==> config.mk <==
export PLATFORM = asap7
export DESIGN_NAME = fifo_burst_reader_flat
export DESIGN_NICKNAME = d
export VERILOG_FILES = /design/src/rtl/fifo_rd_pkg.sv /design/src/rtl/fifo_burst_reader_if.sv /design/src/rtl/fifo_rd_skid.sv /design/src/rtl/fifo_burst_reader.sv /design/src/flat_wrapper.sv
export SDC_FILE = /design/constraint.sdc
export NUM_CORES = 1
export LEC_CHECK = 0
export BUFFER_PORTS_ARGS = -buffer_cell BUFx2_ASAP7_75t_R
export CAP_MARGIN = 40
export CORE_MARGIN = 1.2
export CORE_UTILIZATION = 33
export CORNER = TC
export DETAILED_ROUTE_END_ITERATION = 6
export GPL_ROUTABILITY_DRIVEN = 0
export HOLD_SLACK_MARGIN = 8.0
export PLACE_DENSITY = 0.63
export RECOVER_POWER = 25
export SYNTH_ARGS = -nofsm -noshare
export SYNTH_HDL_FRONTEND = slang
export SYNTH_SLANG_ARGS = --single-unit
==> constraint.sdc <==
# times in ps, capacitances in fF
create_clock -name CLK -period 347 [get_ports CLK]
set_clock_uncertainty 10 [all_clocks]
set_input_delay 34.7 -clock CLK [delete_from_list [all_inputs] [get_ports CLK]]
set_output_delay 34.7 -clock CLK [all_outputs]
set_load 5 [all_outputs]
==> src/rtl/fifo_rd_pkg.sv <==
// Shared definitions for the FIFO burst reader: FSM state encoding,
// skid buffer depth and a counter-width helper.
package fifo_rd_pkg;

  // Burst reader control states.
  typedef enum logic [1:0] {
    ST_IDLE = 2'd0,
    ST_RUN  = 2'd1,
    ST_FIN  = 2'd2
  } rd_state_t;

  // Output skid buffer depth and the width of its occupancy count (0..2).
  localparam int SKID_DEPTH = 2;
  localparam int SKID_CW    = 2;

  // Number of bits needed to hold values 0..max_val (at least 1).
  function automatic int cnt_width(input int max_val);
    int w;
    w = 1;
    for (int i = 1; i < 31; i++) begin
      if ((1 << i) <= max_val) w = i + 1;
    end
    return w;
  endfunction

endpackage

==> src/rtl/fifo_burst_reader_if.sv <==
// Bus bundle of the FIFO burst reader: start/len command, FIFO read side,
// output stream and status.
//
// Stream handshake: m_valid/m_data are driven by the reader, m_ready by the
// consumer. A word transfers on every rising edge where m_valid & m_ready.
// Once m_valid is high, m_valid and m_data hold steady until the transfer.
// m_valid never depends combinationally on m_ready.
interface fifo_burst_reader_if #(
  parameter int WL = 8,
  parameter int LW = 8
);
  import fifo_rd_pkg::*;

  logic          start;
  logic [LW-1:0] len;
  logic          fifo_empty;
  logic [WL-1:0] fifo_dout;
  logic          fifo_rReq;
  logic [WL-1:0] m_data;
  logic          m_valid;
  logic          m_ready;
  logic          busy;
  logic          done;
  logic          timeout;
  rd_state_t     dbg_state;

  // Reader side.
  modport master (
    input  start, len, fifo_empty, fifo_dout, m_ready,
    output fifo_rReq, m_data, m_valid, busy, done, timeout, dbg_state
  );

  // Environment side: command source, FIFO and stream consumer.
  modport slave (
    output start, len, fifo_empty, fifo_dout, m_ready,
    input  fifo_rReq, m_data, m_valid, busy, done, timeout, dbg_state
  );

endinterface

==> src/rtl/fifo_rd_skid.sv <==
// Two-entry skid buffer between the FIFO's registered read data and the
// output stream. head holds the word presented on the stream, tail the one
// behind it.
module fifo_rd_skid
  import fifo_rd_pkg::*;
#(
  parameter int WL = 8
) (
  input  logic               clk_i,
  input  logic               rst_i,
  input  logic               wr_en_i,
  input  logic [WL-1:0]      wr_data_i,
  input  logic               m_ready_i,
  output logic               m_valid_o,
  output logic [WL-1:0]      m_data_o,
  output logic [SKID_CW-1:0] count_o
);

  localparam logic [SKID_CW-1:0] CNT_ONE = 1;

  logic [WL-1:0]      head_q, head_d;
  logic [WL-1:0]      tail_q, tail_d;
  logic [SKID_CW-1:0] cnt_q, cnt_d;
  logic               rd;

  assign m_valid_o = (cnt_q != '0);
  assign m_data_o  = head_q;
  assign count_o   = cnt_q;
  assign rd        = m_valid_o & m_ready_i;

  // Next entry contents and occupancy for write, read, or both at once.
  always_comb begin
    head_d = head_q;
    tail_d = tail_q;
    cnt_d  = cnt_q;
    case ({wr_en_i, rd})
      2'b10: begin
        if (cnt_q == '0) head_d = wr_data_i;
        else             tail_d = wr_data_i;
        cnt_d = cnt_q + CNT_ONE;
      end
      2'b01: begin
        head_d = tail_q;
        cnt_d  = cnt_q - CNT_ONE;
      end
      2'b11: begin
        // A read implies at least one entry; the count stays the same.
        if (cnt_q == CNT_ONE) begin
          head_d = wr_data_i;
        end else begin
          head_d = tail_q;
          tail_d = wr_data_i;
        end
      end
      default: ;
    endcase
  end

  // Entry and occupancy registers.
  always_ff @(posedge clk_i or posedge rst_i) begin
    if (rst_i) begin
      head_q <= '0;
      tail_q <= '0;
      cnt_q  <= '0;
    end else begin
      head_q <= head_d;
      tail_q <= tail_d;
      cnt_q  <= cnt_d;
    end
  end

endmodule

==> src/rtl/fifo_burst_reader.sv <==
// FIFO burst reader: on start, pops exactly len words from a synchronous
// FIFO (registered dout, one-cycle read latency) and streams them out
// through a two-entry skid buffer, then pulses done.
// Optional feature macro: FIFO_RD_TIMEOUT_EN enables the starve counter
// that aborts a burst after TIMEOUT empty cycles.
module fifo_burst_reader
  import fifo_rd_pkg::*;
#(
  parameter int WL      = 8,
  parameter int LW      = 8,
  parameter int TIMEOUT = 256
) (
  input logic                CLK,
  input logic                RST,
  fifo_burst_reader_if.master bus
);

  localparam logic [LW-1:0]      LEN_ONE   = 1;
  localparam logic [SKID_CW:0]   OCC_LIMIT = (SKID_CW + 1)'(SKID_DEPTH);

  if (TIMEOUT < 1) begin : g_bad_timeout
    $error("fifo_burst_reader: TIMEOUT must be at least 1");
  end

  rd_state_t          state_q, state_d;
  logic [LW-1:0]      len_q, len_d;
  logic [LW-1:0]      req_cnt_q, req_cnt_d;
  logic [LW-1:0]      out_cnt_q, out_cnt_d;
  logic               inflight_q;

  logic               pop;
  logic               xfer;
  logic               last_xfer;
  logic               skid_valid;
  logic [WL-1:0]      skid_data;
  logic [SKID_CW-1:0] skid_cnt;
  logic [SKID_CW:0]   occ;
  logic               pop_block;
  logic               abort;

  // Words committed to the skid: buffered + one in flight from the FIFO,
  // minus the one leaving this cycle. Counting the departing word lets a
  // continuously ready consumer get one word per cycle.
  assign occ = {1'b0, skid_cnt}
             + {{SKID_CW{1'b0}}, inflight_q}
             - {{SKID_CW{1'b0}}, xfer};

  assign xfer      = skid_valid & bus.m_ready;
  assign last_xfer = xfer & (out_cnt_q == len_q - LEN_ONE);

  // Pop only with data available, words still owed and guaranteed room.
  assign pop = (state_q == ST_RUN) & ~bus.fifo_empty & (req_cnt_q < len_q)
             & (occ < OCC_LIMIT) & ~pop_block;

`ifdef FIFO_RD_TIMEOUT_EN
  localparam int            TW         = cnt_width(TIMEOUT);
  localparam logic [TW-1:0] STARVE_ONE = 1;
  localparam logic [TW-1:0] STARVE_MAX = TW'(TIMEOUT - 1);

  logic [TW-1:0] starve_q, starve_d;
  logic          starved_q, starved_d;
  logic          starving;
  logic          starve_hit;

  assign starving   = (state_q == ST_RUN) & ~starved_q & bus.fifo_empty
                    & (req_cnt_q < len_q);
  assign starve_hit = starving & (starve_q == STARVE_MAX);
  assign pop_block  = starved_q;
  assign abort      = starved_q | starve_hit;
  assign bus.timeout = (state_q == ST_FIN) & starved_q;

  // Count consecutive starved RUN cycles; the abort flag lives until IDLE.
  always_comb begin
    starve_d  = starve_q;
    starved_d = starved_q;
    if (state_q == ST_IDLE) begin
      starve_d  = '0;
      starved_d = 1'b0;
    end else if (state_q == ST_RUN) begin
      if (pop) begin
        starve_d = '0;
      end else if (starving) begin
        if (starve_hit) starved_d = 1'b1;
        else            starve_d  = starve_q + STARVE_ONE;
      end
    end
  end

  // Starve counter and abort flag registers.
  always_ff @(posedge CLK or posedge RST) begin
    if (RST) begin
      starve_q  <= '0;
      starved_q <= 1'b0;
    end else begin
      starve_q  <= starve_d;
      starved_q <= starved_d;
    end
  end
`else
  assign pop_block   = 1'b0;
  assign abort       = 1'b0;
  assign bus.timeout = 1'b0;
`endif

  // Next state and burst counters.
  always_comb begin
    state_d   = state_q;
    len_d     = len_q;
    req_cnt_d = req_cnt_q;
    out_cnt_d = out_cnt_q;
    case (state_q)
      ST_IDLE: begin
        if (bus.start) begin
          len_d     = bus.len;
          req_cnt_d = '0;
          out_cnt_d = '0;
          state_d   = (bus.len != '0) ? ST_RUN : ST_FIN;
        end
      end
      ST_RUN: begin
        if (pop) req_cnt_d = req_cnt_q + LEN_ONE;
        if (xfer && (out_cnt_q < len_q)) out_cnt_d = out_cnt_q + LEN_ONE;
        if (last_xfer || (abort && (skid_cnt == '0) && !inflight_q))
          state_d = ST_FIN;
      end
      ST_FIN:  state_d = ST_IDLE;
      default: state_d = ST_IDLE;
    endcase
  end

  // State, captured length, counters and the one-cycle read-latency flag.
  always_ff @(posedge CLK or posedge RST) begin
    if (RST) begin
      state_q    <= ST_IDLE;
      len_q      <= '0;
      req_cnt_q  <= '0;
      out_cnt_q  <= '0;
      inflight_q <= 1'b0;
    end else begin
      state_q    <= state_d;
      len_q      <= len_d;
      req_cnt_q  <= req_cnt_d;
      out_cnt_q  <= out_cnt_d;
      inflight_q <= pop;
    end
  end

  // fifo_dout is valid the cycle after a pop; capture it then.
  fifo_rd_skid #(.WL(WL)) u_skid (
    .clk_i     (CLK),
    .rst_i     (RST),
    .wr_en_i   (inflight_q),
    .wr_data_i (bus.fifo_dout),
    .m_ready_i (bus.m_ready),
    .m_valid_o (skid_valid),
    .m_data_o  (skid_data),
    .count_o   (skid_cnt)
  );

  assign bus.fifo_rReq = pop;
  assign bus.m_valid   = skid_valid;
  assign bus.m_data    = skid_data;
  assign bus.busy      = (state_q == ST_RUN);
  assign bus.done      = (state_q == ST_FIN);
  assign bus.dbg_state = state_q;

endmodule

==> src/flat_wrapper.sv <==
// flat-port wrapper written by rule: the top's interface ports become plain ports
module fifo_burst_reader_flat import fifo_rd_pkg::*;
#(
  parameter int WL      = 8,
  parameter int LW      = 8,
  parameter int TIMEOUT = 256
)
  (CLK, RST, bus_start, bus_len, bus_fifo_empty, bus_fifo_dout, bus_m_ready, bus_fifo_rReq, bus_m_data, bus_m_valid, bus_busy, bus_done, bus_timeout, bus_dbg_state);
  fifo_burst_reader_if #(.WL(WL), .LW(LW)) bus_i ();
  input logic CLK;
  input logic RST;
  input wire logic [$bits(bus_i.start)-1:0] bus_start;
  input wire logic [$bits(bus_i.len)-1:0] bus_len;
  input wire logic [$bits(bus_i.fifo_empty)-1:0] bus_fifo_empty;
  input wire logic [$bits(bus_i.fifo_dout)-1:0] bus_fifo_dout;
  input wire logic [$bits(bus_i.m_ready)-1:0] bus_m_ready;
  output wire logic [$bits(bus_i.fifo_rReq)-1:0] bus_fifo_rReq;
  output wire logic [$bits(bus_i.m_data)-1:0] bus_m_data;
  output wire logic [$bits(bus_i.m_valid)-1:0] bus_m_valid;
  output wire logic [$bits(bus_i.busy)-1:0] bus_busy;
  output wire logic [$bits(bus_i.done)-1:0] bus_done;
  output wire logic [$bits(bus_i.timeout)-1:0] bus_timeout;
  output wire logic [$bits(bus_i.dbg_state)-1:0] bus_dbg_state;
  assign bus_i.start = bus_start;
  assign bus_i.len = bus_len;
  assign bus_i.fifo_empty = bus_fifo_empty;
  assign bus_i.fifo_dout = bus_fifo_dout;
  assign bus_i.m_ready = bus_m_ready;
  assign bus_fifo_rReq = bus_i.fifo_rReq;
  assign bus_m_data = bus_i.m_data;
  assign bus_m_valid = bus_i.m_valid;
  assign bus_busy = bus_i.busy;
  assign bus_done = bus_i.done;
  assign bus_timeout = bus_i.timeout;
  assign bus_dbg_state = bus_i.dbg_state;
  fifo_burst_reader #(.WL(WL), .LW(LW), .TIMEOUT(TIMEOUT)) u_core (.CLK(CLK), .RST(RST), .bus(bus_i));
endmodule
==> results of run 1 <==
==> metrics by stage <==
step,total power (uW),cell area [um2],utilization,instances
after floorplan,797,44.8,-,346
after global placement,862,49.2,0.392,456
after detailed placement,872,49.4,0.393,457
after CTS,975,52.8,0.420,500
after global routing,1030,53.6,0.427,510
final,994,53.6,0.427,510
==> worst min-delay path by stage <==
stage,slack [ps],to,from
3_3_place_gp,53,u_core.len_q[5],bus_len[5]
2_1_floorplan,35,u_core.u_skid.tail_q[0],bus_fifo_dout[0]
3_5_place_dp,53,u_core.len_q[5],bus_len[5]
6_report,18,u_core.len_q[3],bus_len[3]
4_1_cts,9,u_core.u_skid.m_data_o[0],RST
5_1_grt,14,u_core.len_q[7],bus_len[7]
==> power breakdown <==
part	internal [uW]	total, uW	switching [uW]
registers	241	308	66.5
clock network	30.7	87.0	56.3
logic	303	599	296
total	575	994	419
==> placed cells by master (no fill, tap or decap), drive strengths merged <==
cell type / count
AO221: 3
OA22: 1
OAI21: 8
MAJ: 1
BUF: 94
OR5: 1
AOI21: 6
OA211: 15
AO31: 6
AND2: 11
NOR2: 7
NAND2: 30
OA31: 6
OR3: 12
AO22: 6
TIEHI: 45
OAI22: 1
AND3: 13
AND4: 6
TIELO: 1
AO21: 18
XOR2: 4
INV: 45
OR2: 7
XNOR2: 10
AO32: 4
OR4: 1
AOI211: 2
AND5: 2
OA21: 17
DFFASRHQN: 45
==> worst max-delay path: cells and delay by family (launching register included) <==
kind	cells	cell delay, ps
flops	1	66
buf+inv	2	56
compound gates	2	49
xor+xnor	1	36
simple gates	1	26
==> Yosys cell counts, drive strengths merged, types with 2 or more instances <==
cell       instances
NAND2             30
OAI21              8
AOI211             2
BUF               15
XOR2               4
DFFASRHQN         45
OR2                7
AO21              18
AO32               4
XNOR2             10
AO221              3
NOR2               7
OA21              17
OR3               12
AOI21              6
AND3              13
AND4               6
INV               42
OA211             15
AO31               6
AND2              11
OA31               6
AO22               6
AND5               2
==> sequential cells by signal, summed over array words and instances, names as in the netlist <==
| register | flops |
|---|---|
| u_core.bus.dbg_state | 2 |
| u_core.inflight_q | 1 |
| u_core.len_q | 8 |
| u_core.out_cnt_q | 8 |
| u_core.req_cnt_q | 8 |
| u_core.u_skid.count_o | 2 |
| u_core.u_skid.m_data_o | 8 |
| u_core.u_skid.tail_q | 8 |
==> layer usage <==
layer	part of all wire	global-route usage	up-vias	wire length, um
M6	0	0	0	0
M2	0.43	0.140	1786	386
M3	0.48	0.114	133	432
M4	0.078	0.0218	16	70
M1	-	-	1240	-
M7	0	0	-	0
M5	0.017	0.0122	0	15
==> timing repair <==
| item | CTS | global route |
|---|---|---|
| setup buffers | 5 | 10 |
| hold buffers | 30 | 0 |
| hold endpoints to repair | 17 | 0 |
| gates resized for setup | 0 | 0 |
| endpoints found under the setup margin | 1 | 1 |
| cloned | 0 | 0 |
| pin swaps | 2 | 0 |
==> logic make-up (layout without fill, tap and decap cells) <==
group | Yosys count | count (layout)
other cells | 2 | 46
buf+inv | 57 | 139
fa+ha+maj | 1 | 1
compound gates | 93 | 93
xor+xnor | 14 | 14
simple gates | 90 | 90
flops | 45 | 45
==> layout make-up <==
class / instances / area, um2 / area share
multi-input combinational: 198 / 22.5 / 0.420
timing repair buffer: 89 / 6.97 / 0.130
inverter: 42 / 1.91 / 0.0356
clock buffer: 5 / 0.510 / 0.00951
clock inverter: 3 / 0.262 / 0.00489
sequential: 45 / 17.1 / 0.318
tie: 46 / 2.01 / 0.0375
tap: 82 / 2.39 / 0.0446
==> results.py, run 1 <==
metrics = {
    "global_route": {
        "grt_first_pass_wirelength_um": 1470,
        "grt_usage": 0.0588,
        "grt_pass1_vias": 2960,
        "grt_start_max_net_pins": 46,
        "grt_overflow": 0,
    },
    "setup_path": {
        "r2r-start": "u_core.len_q[3]",
        "path_cells": "BUFx3 > XNOR2x2 > OA211x2 > OAI21x1 > AND2x2 > BUFx2",
        "critPathRequiredTime_ps": 302,
        "slowest_delay_ps": 66,
        "critPathArrivalTime_ps": 294,
        "crit_start": "u_core.len_q[6]",
        "crit_path_start_kind": "register",
        "crit_fanout": 5,
        "worst-setup-path-type": "register to primary output",
        "critPathCapture": "bus_fifo_rReq",
        "r2r_end": "u_core.out_cnt_q[3]",
        "setup.worst_path.end_class": "primary output",
        "slowest_stage": "DFFASRHQNx1",
        "reg2reg_slack_ps": 21,
        "rr_worst_depth": 7,
    },
    "power": {
        "leakage_uw": 0.0385,
        "cellPowerDensity_nw_per_um2": 18500,
        "irDropWorstVdd_uv": 3350,
    },
    "drt": {
        "drt-wirelength-per-cell_um": 1.77,
        "vias": 3175,
        "drt_iter0_drc": 67,
        "ant_nets": 0,
        "via_per_inst": 6.23,
        "route.final.wire_length_um": 903,
        "drtPass1Iterations": 2,
        "drc": 0,
    },
    "synth": {
        "ys_top_cells_by_area": "DFFASRHQNx1, NAND2x1, OA211x2, OA21x2, INVx1",
        "synthXorXnorAreaFrac": 0.0537,
        "synthDominantAreaCellType": "DFFASRHQNx1",
        "synth_comb_area_leader": "compound AO/OA/AOI/OAI gates",
        "synthAdderAreaFrac": 0.00306,
        "yosys.area_share.simple": 0.193,
        "yosysWarnings": 1,
        "synth_top_area_frac": 0.398,
        "ys_seq_area_frac": 0.398,
        "syn_inst": 302,
        "ys.flop_type": "DFFASRHQNx1",
        "avgSynthCellArea_um2": 0.142,
        "synth-seq-cells": 45,
        "synth.distinct_cells": 43,
        "synthArstFlopShare": 1.00,
        "syn-cell-area_um2": 42.9,
        "synth_compound_area_frac": 0.275,
    },
    "cells_and_area": {
        "antenna_cells": 0,
        "drive_gt1_frac": 0.428,
        "area_delta_synth_final_pct": 25.0,
        "nets": 448,
        "n_fill_cell": 635,
    },
    "clock_network": {
        "cts_sinks": 45,
        "cts_tree": "done",
        "clkSlewWorstSetupHoldPaths_ps": 29,
        "cts_root_buf": "BUFx4",
        "cts_buffers": 5,
        "cts_buffer_depth": 2,
        "insertion_delay_ps": 60,
        "cts-htree-levels": 2,
    },
    "placed_design": {
        "hpwl_um": 642,
        "dp_slack_ps": 22.4,
        "io_buffers": 34,
    },
    "run_status": {
        "violations": "max-slew violations",
        "status": "finished with violations",
    },
    "sta": {
        "setup_violations": 0,
        "final.setup.tns_ps": 0,
        "hold_viol_final": 0,
        "period_minus_slack_ps": 338,
        "slew_violations": 46,
        "slew_headroom": -0.211,
        "whs_ps": 17.6,
        "max_slew.worst_pin.slew_ps": 388,
        "min_period_over_period": 0.975,
        "clock.fmax_mhz": 2960,
        "fin_ws_ps": 8.70,
    },
    "floorplan": {
        "start_util": 0.342,
        "num_rows": 41,
        "coreArea_um2": 126,
        "die_x_um": 13.8,
        "fp.dieH_um": 13.8,
        "die-area_um2": 190,
        "ios": 36,
    },
    "flow_run": {
        "drv_cap": 0,
    },
    "min_path": {
        "hold_class": "input port to register",
        "whs_path_depth": 4,
    },
}
(Power assumes the default switching activity.)
==> run 2, diff against run 1 <==
GPL_TIMING_DRIVEN = 0   (was default)
SETUP_SLACK_MARGIN = 50.0   (was default)
==> run 2 against run 1 <==
The run now ends clean. Clock power increased by 12%. Setup slack improved by 22 ps. First-iteration DRC count decreased by 1.5%. Utilization increased by 2.5 points. Final area increased by 5.8%. Worst hold slack improved by 0.39 ps. Combinational power increased by 15%. Largest cell class unchanged.
==> results.py, run 2 (same netlist as run 1, synthesis figures left out) <==
metrics = {
    "run_status": {
        "status": "finished, final reports clean",
    },
    "sta": {
        "max_slew.worst_pin.slew_ps": 244,
        "setup_violations": 0,
        "rsz0062_at_grt": "true",
        "final.setup.tns_ps": 0,
        "hold_viol_final": 0,
        "period_minus_slack_ps": 316,
        "clock.fmax_mhz": 3160,
        "slew_headroom": 0.237,
        "slew_violations": 0,
        "min_period_over_period": 0.911,
    },
    "power": {
        "irDropWorstVdd_uv": 4050,
        "cellPowerDensity_nw_per_um2": 19000,
        "leakage_uw": 0.0439,
        "p_switching_uw": 437,
        "p_comb_frac": 0.638,
        "p_seq_frac": 0.272,
        "p_int_uw": 643,
        "p_total_uw": 1080,
        "power_switching_share": 0.404,
        "clkPwrFrac": 0.090,
    },
    "placed_design": {
        "dp_cells": 462,
        "io_buffers": 33,
        "hpwl_um": 649,
        "dpl_cell_area_um2": 49.9,
    },
    "floorplan": {
        "fp.dieH_um": 13.8,
        "start_util": 0.342,
        "coreArea_um2": 126,
        "die_x_um": 13.8,
        "num_rows": 41,
        "die-area_um2": 190,
        "ios": 36,
    },
    "setup_path": {
        "critPathArrivalTime_ps": 271,
        "slowest_delay_ps": 76,
        "rr_worst_depth": 9,
        "reg2reg_slack_ps": 31,
        "r2r_end": "u_core.out_cnt_q[6]",
        "slowest_stage": "DFFASRHQNx1",
        "crit_path_start_kind": "register",
        "crit_fanout": 4,
        "path_buf_inv": 2,
        "setup.worst_path.end_class": "primary output",
        "critPathRequiredTime_ps": 302,
        "r2r-start": "u_core.len_q[6]",
        "path_delay_family": "flip-flops",
        "worst-setup-path-type": "register to primary output",
        "path_cells": "INVx1 > AO22x1 > AO22x2 > OAI21x1 > AND2x4 > BUFx6f",
    },
    "clock_network": {
        "cts_buffers": 5,
        "cts_root_buf": "BUFx4",
        "cts_tree": "done",
        "cts_sinks": 45,
        "cts-htree-levels": 2,
        "insertion_delay_ps": 59,
        "clkSlewWorstSetupHoldPaths_ps": 29,
        "cts_buffer_depth": 2,
    },
    "cells_and_area": {
        "fin_cells": 535,
        "final_common_cell": "BUFx2",
        "n_fill_cell": 648,
        "drive_gt1_frac": 0.461,
        "nets": 473,
        "area_delta_synth_final_pct": 32.3,
        "final_cell_area_um2": 56.8,
        "final_util": 0.452,
        "antenna_cells": 0,
        "final_cell_mix": "BUFx2, DFFASRHQNx1, TIEHIx1, INVx1, BUFx3",
    },
    "drt": {
        "drc": 0,
        "drt_iter0_drc": 66,
        "drt-wirelength-per-cell_um": 1.75,
        "via_per_inst": 6.30,
        "ant_nets": 0,
        "route.final.wire_length_um": 938,
        "vias": 3368,
        "drtPass1Iterations": 2,
    },
    "global_route": {
        "grt_first_pass_wirelength_um": 1510,
        "grt_overflow": 0,
        "grt_usage": 0.0599,
        "grt_pass1_vias": 3133,
        "grt_start_max_net_pins": 28,
    },
    "min_path": {
        "min_to": "u_core.len_q[0]",
        "hp-start": "bus_len[0]",
        "hold_class": "input port to register",
        "whs_path_depth": 4,
    },
    "flow_run": {
        "drv_cap": 0,
    },
}
[run 2: power groups by stage]
stage          registers, uW  logic [uW]  clock network, uW
6_report                 293         689               97.7
5_1_grt                  297         718                104
4_1_cts                  293         676               99.1
3_5_place_dp             308         573                  0
3_3_place_gp             307         565                  0
2_1_floorplan            299         499                  0
[run 2: worst min-delay path: cells and delay by family]
kind / cells / cell delay (ps)
buf+inv: 2 / 33
compound gates: 1 / 16
simple gates: 1 / 22
[run 2: cell type report]
type	instances	area [um2]	share of cell area
Timing Repair Buffer	99	8.33	0.147
Inverter	42	1.92	0.0339
Tie cell	46	2.01	0.0354
Buffer	15	1.49	0.0262
Clock buffer	6	0.714	0.0126
Sequential cell	45	17.1	0.301
Multi-Input combinational cell	198	22.6	0.399
Clock inverter	2	0.204	0.00360
Tap cell	82	2.39	0.0421
[run 2: metal layers]
layer,wire (um),global-route usage,vias up
M7,0,0,-
M6,0,0,0
M5,15,0.0111,0
M4,65,0.0168,15
M3,461,0.120,168
M2,396,0.144,1896
M1,-,-,1289
[run 2: how the worst max path moves through the flow]
| stage | from | endpoint | slack, ps | cells past startpoint |
|---|---|---|---|---|
| floorplan | u_core.len_q[1] | u_core.req_cnt_q[1] | 53 | 6 |
| global placement | u_core.len_q[1] | u_core.req_cnt_q[6] | 21 | 6 |
| detailed placement | u_core.len_q[1] | u_core.req_cnt_q[3] | 19 | 6 |
| CTS | u_core.len_q[6] | bus_fifo_rReq | 28 | 6 |
| global route | u_core.len_q[6] | bus_fifo_rReq | 22 | 6 |
| finish | u_core.req_cnt_q[3] | bus_fifo_rReq | 31 | 6 |
[run 2: through the flow]
| step | hold WS, ps | setup slack [ps] |
|---|---|---|
| 4_1_cts | 17.3 | 27.6 |
| 6_report | 17.9 | 30.9 |
| 2_1_floorplan | 35.4 | 53.0 |
| 3_3_place_gp | 53.1 | 20.7 |
| 3_5_place_dp | 53.2 | 19.2 |
| 5_1_grt | 15.2 | 21.5 |
[run 2: timing repair]
item                                   CTS  global route
pin swaps                               16            14
gates resized for setup                  9             1
hold buffers                            31             0
setup endpoints to repair               18            17
endpoints found under the hold margin   42             0
setup buffers                           29             5
gates cloned                             0             0
==> run 3, diff against run 2 <==
CELL_PAD_IN_SITES_DETAIL_PLACEMENT = 1   (was default)
CELL_PAD_IN_SITES_GLOBAL_PLACEMENT = 2   (was default)
PLACE_DENSITY = 0.81   (was 0.63)
==> run 3 against run 2 <==
Critical path type unchanged. Die area unchanged. Clock power down 7.2%. Clock-buffer cell count unchanged. Register-to-register slack better by 2 ps. Cell count down 1.7%. Sequential share of layout area up 0.58 points. Utilization down 0.86 points. Setup slack worse by 1.8 ps. Worst hold slack better by 2.4 ps.
==> results.py, run 3 (same netlist as run 1, synthesis figures left out) <==
metrics = {
    "run_status": {
        "status": "finished, final reports clean",
    },
    "global_route": {
        "grt_first_pass_wirelength_um": 1620,
        "grt_usage": 0.0644,
        "gr-usage-m4": 0.0166,
        "grt_overflow": 0,
        "use_m2": 0.145,
        "grt_pass1_vias": 3190,
        "grt_start_max_net_pins": 31,
        "grt-busiest-layer": "M2",
        "grt_util_m3": 0.139,
    },
    "clock_network": {
        "cts_buffer_depth": 2,
        "cts_sinks": 45,
        "cts-htree-levels": 2,
        "clkSlewWorstSetupHoldPaths_ps": 27,
        "insertion_delay_ps": 58,
        "cts_root_buf": "BUFx4",
        "cts_buffers": 5,
        "cts_tree": "done",
    },
    "sta": {
        "setup_violations": 0,
        "period_minus_slack_ps": 318,
        "final.setup.tns_ps": 0,
        "clock.fmax_mhz": 3150,
        "slew_violations": 0,
        "max_slew.worst_pin.slew_ps": 142,
        "hold_viol_final": 0,
        "rsz0062_at_grt": "true",
        "slew_headroom": 0.557,
        "min_period_over_period": 0.916,
    },
    "floorplan": {
        "fp.dieH_um": 13.8,
        "coreArea_um2": 126,
        "die-area_um2": 190,
        "num_rows": 41,
        "start_util": 0.342,
        "die_x_um": 13.8,
        "ios": 36,
    },
    "drt": {
        "drtPass1Iterations": 4,
        "ant_nets": 0,
        "route.final.wire_length_um": 997,
        "drt_iter0_drc": 25,
        "via_per_inst": 6.37,
        "vias": 3349,
        "drc": 0,
        "drt-wirelength-per-cell_um": 1.90,
    },
    "cells_and_area": {
        "final_common_cell": "BUFx2",
        "nets": 465,
        "final_cell_mix": "BUFx2, DFFASRHQNx1, TIEHIx1, INVx1, NAND2x1",
        "final_util": 0.444,
        "n_fill_cell": 830,
        "drive_gt1_frac": 0.450,
        "antenna_cells": 0,
        "area_delta_synth_final_pct": 29.8,
    },
    "setup_path": {
        "slowest_stage": "DFFASRHQNx1",
        "reg2reg_slack_ps": 34,
        "critPathRequiredTime_ps": 302,
        "path_delay_family": "flip-flops",
        "slowest_delay_ps": 65,
        "worst-setup-path-type": "register to primary output",
        "crit_path_start_kind": "register",
        "critPathArrivalTime_ps": 273,
        "crit_fanout": 2,
        "path_buf_inv": 2,
        "path_cells": "BUFx3 > XNOR2x2 > OA211x2 > OAI21x1 > AND2x4 > BUFx6f",
        "setup.worst_path.end_class": "primary output",
    },
    "power": {
        "cellPowerDensity_nw_per_um2": 18800,
        "irDropWorstVdd_uv": 3660,
        "leakage_uw": 0.0421,
    },
    "flow_run": {
        "drv_cap": 0,
    },
    "placed_design": {
        "hpwl_um": 700,
        "io_buffers": 33,
    },
    "min_path": {
        "hold_class": "input port to register",
    },
}
-- run 3: cell types whose count changed in the layout (fill, tap and decap cells not counted), sizes merged --
cell / delta
BUF: -8
INV: -1
-- run 3: path summary, 6_finish.rpt --
kind / start / to / depth (start not counted)
worst max-delay path: u_core.len_q[6] / bus_fifo_rReq / 6
worst min-delay path: bus_m_ready / u_core.u_skid.count_o[1] / 3
worst max register to register: u_core.len_q[3] / u_core.out_cnt_q[1] / 8
worst min register to register: u_core.u_skid.m_data_o[0] / u_core.u_skid.m_data_o[0] / 2
max in group asynchronous: RST / u_core.len_q[7] / 5
min in group asynchronous: RST / u_core.u_skid.m_data_o[6] / 4
-- run 3: layer usage --
metal	wire, um	vias to the layer above	share of wire
M1	-	1270	-
M5	15	0	0.015
M2	408	1926	0.41
M3	512	138	0.51
M4	60	15	0.060
M6	0	0	0
M7	0	-	0
-- run 3: area by class of cell --
class / count / area, um2 / area share
repair buffers: 91 / 7.26 / 0.130
well taps: 82 / 2.39 / 0.0429
clock buffers: 6 / 0.714 / 0.0128
multi-input cells: 198 / 22.7 / 0.408
clock inverters: 1 / 0.0729 / 0.00131
plain buffers: 15 / 1.55 / 0.0278
inverters: 42 / 1.92 / 0.0346
tie cells: 46 / 2.01 / 0.0361
flip-flops and latches: 45 / 17.1 / 0.306
-- run 3: where the power goes --
group | leakage, uW | internal [uW] | total, uW | switching [uW]
logic | 0.0331 | 342 | 666 | 325
registers | 0.00800 | 241 | 292 | 51.3
clock network | 0.000981 | 39.5 | 90.7 | 51.1
-- run 3: timing repair --
action,CTS,global route
setup endpoints to repair,18,18
hold endpoints to repair,31,0
resized for setup,11,3
pin swaps,14,14
setup buffers,23,3
hold buffers,31,0
-- run 3: worst register-to-register path, stage by stage, from the launching register on --
cell	delay, ps
DFFASRHQNx1	74
BUFx3	31
XOR2x2	29
AO21x1	23
OR3x1	29
AO21x2	31
AOI21x1	27
BUFx6f	26
AO21x1	18
-- run 3: through the flow --
step                      area [um2]  power [uW]  setup slack [ps]  hold WS [ps]  instances
after floorplan                 44.8         797              53.0          35.4        346
after global placement          49.6         874              19.8          53.4        461
after detailed placement        50.0         884              16.5          44.8        462
after CTS                       55.6        1040              26.4          11.7        523
after global routing            55.7        1090              19.7          20.4        526
final                           55.7        1050              29.1          20.4        526
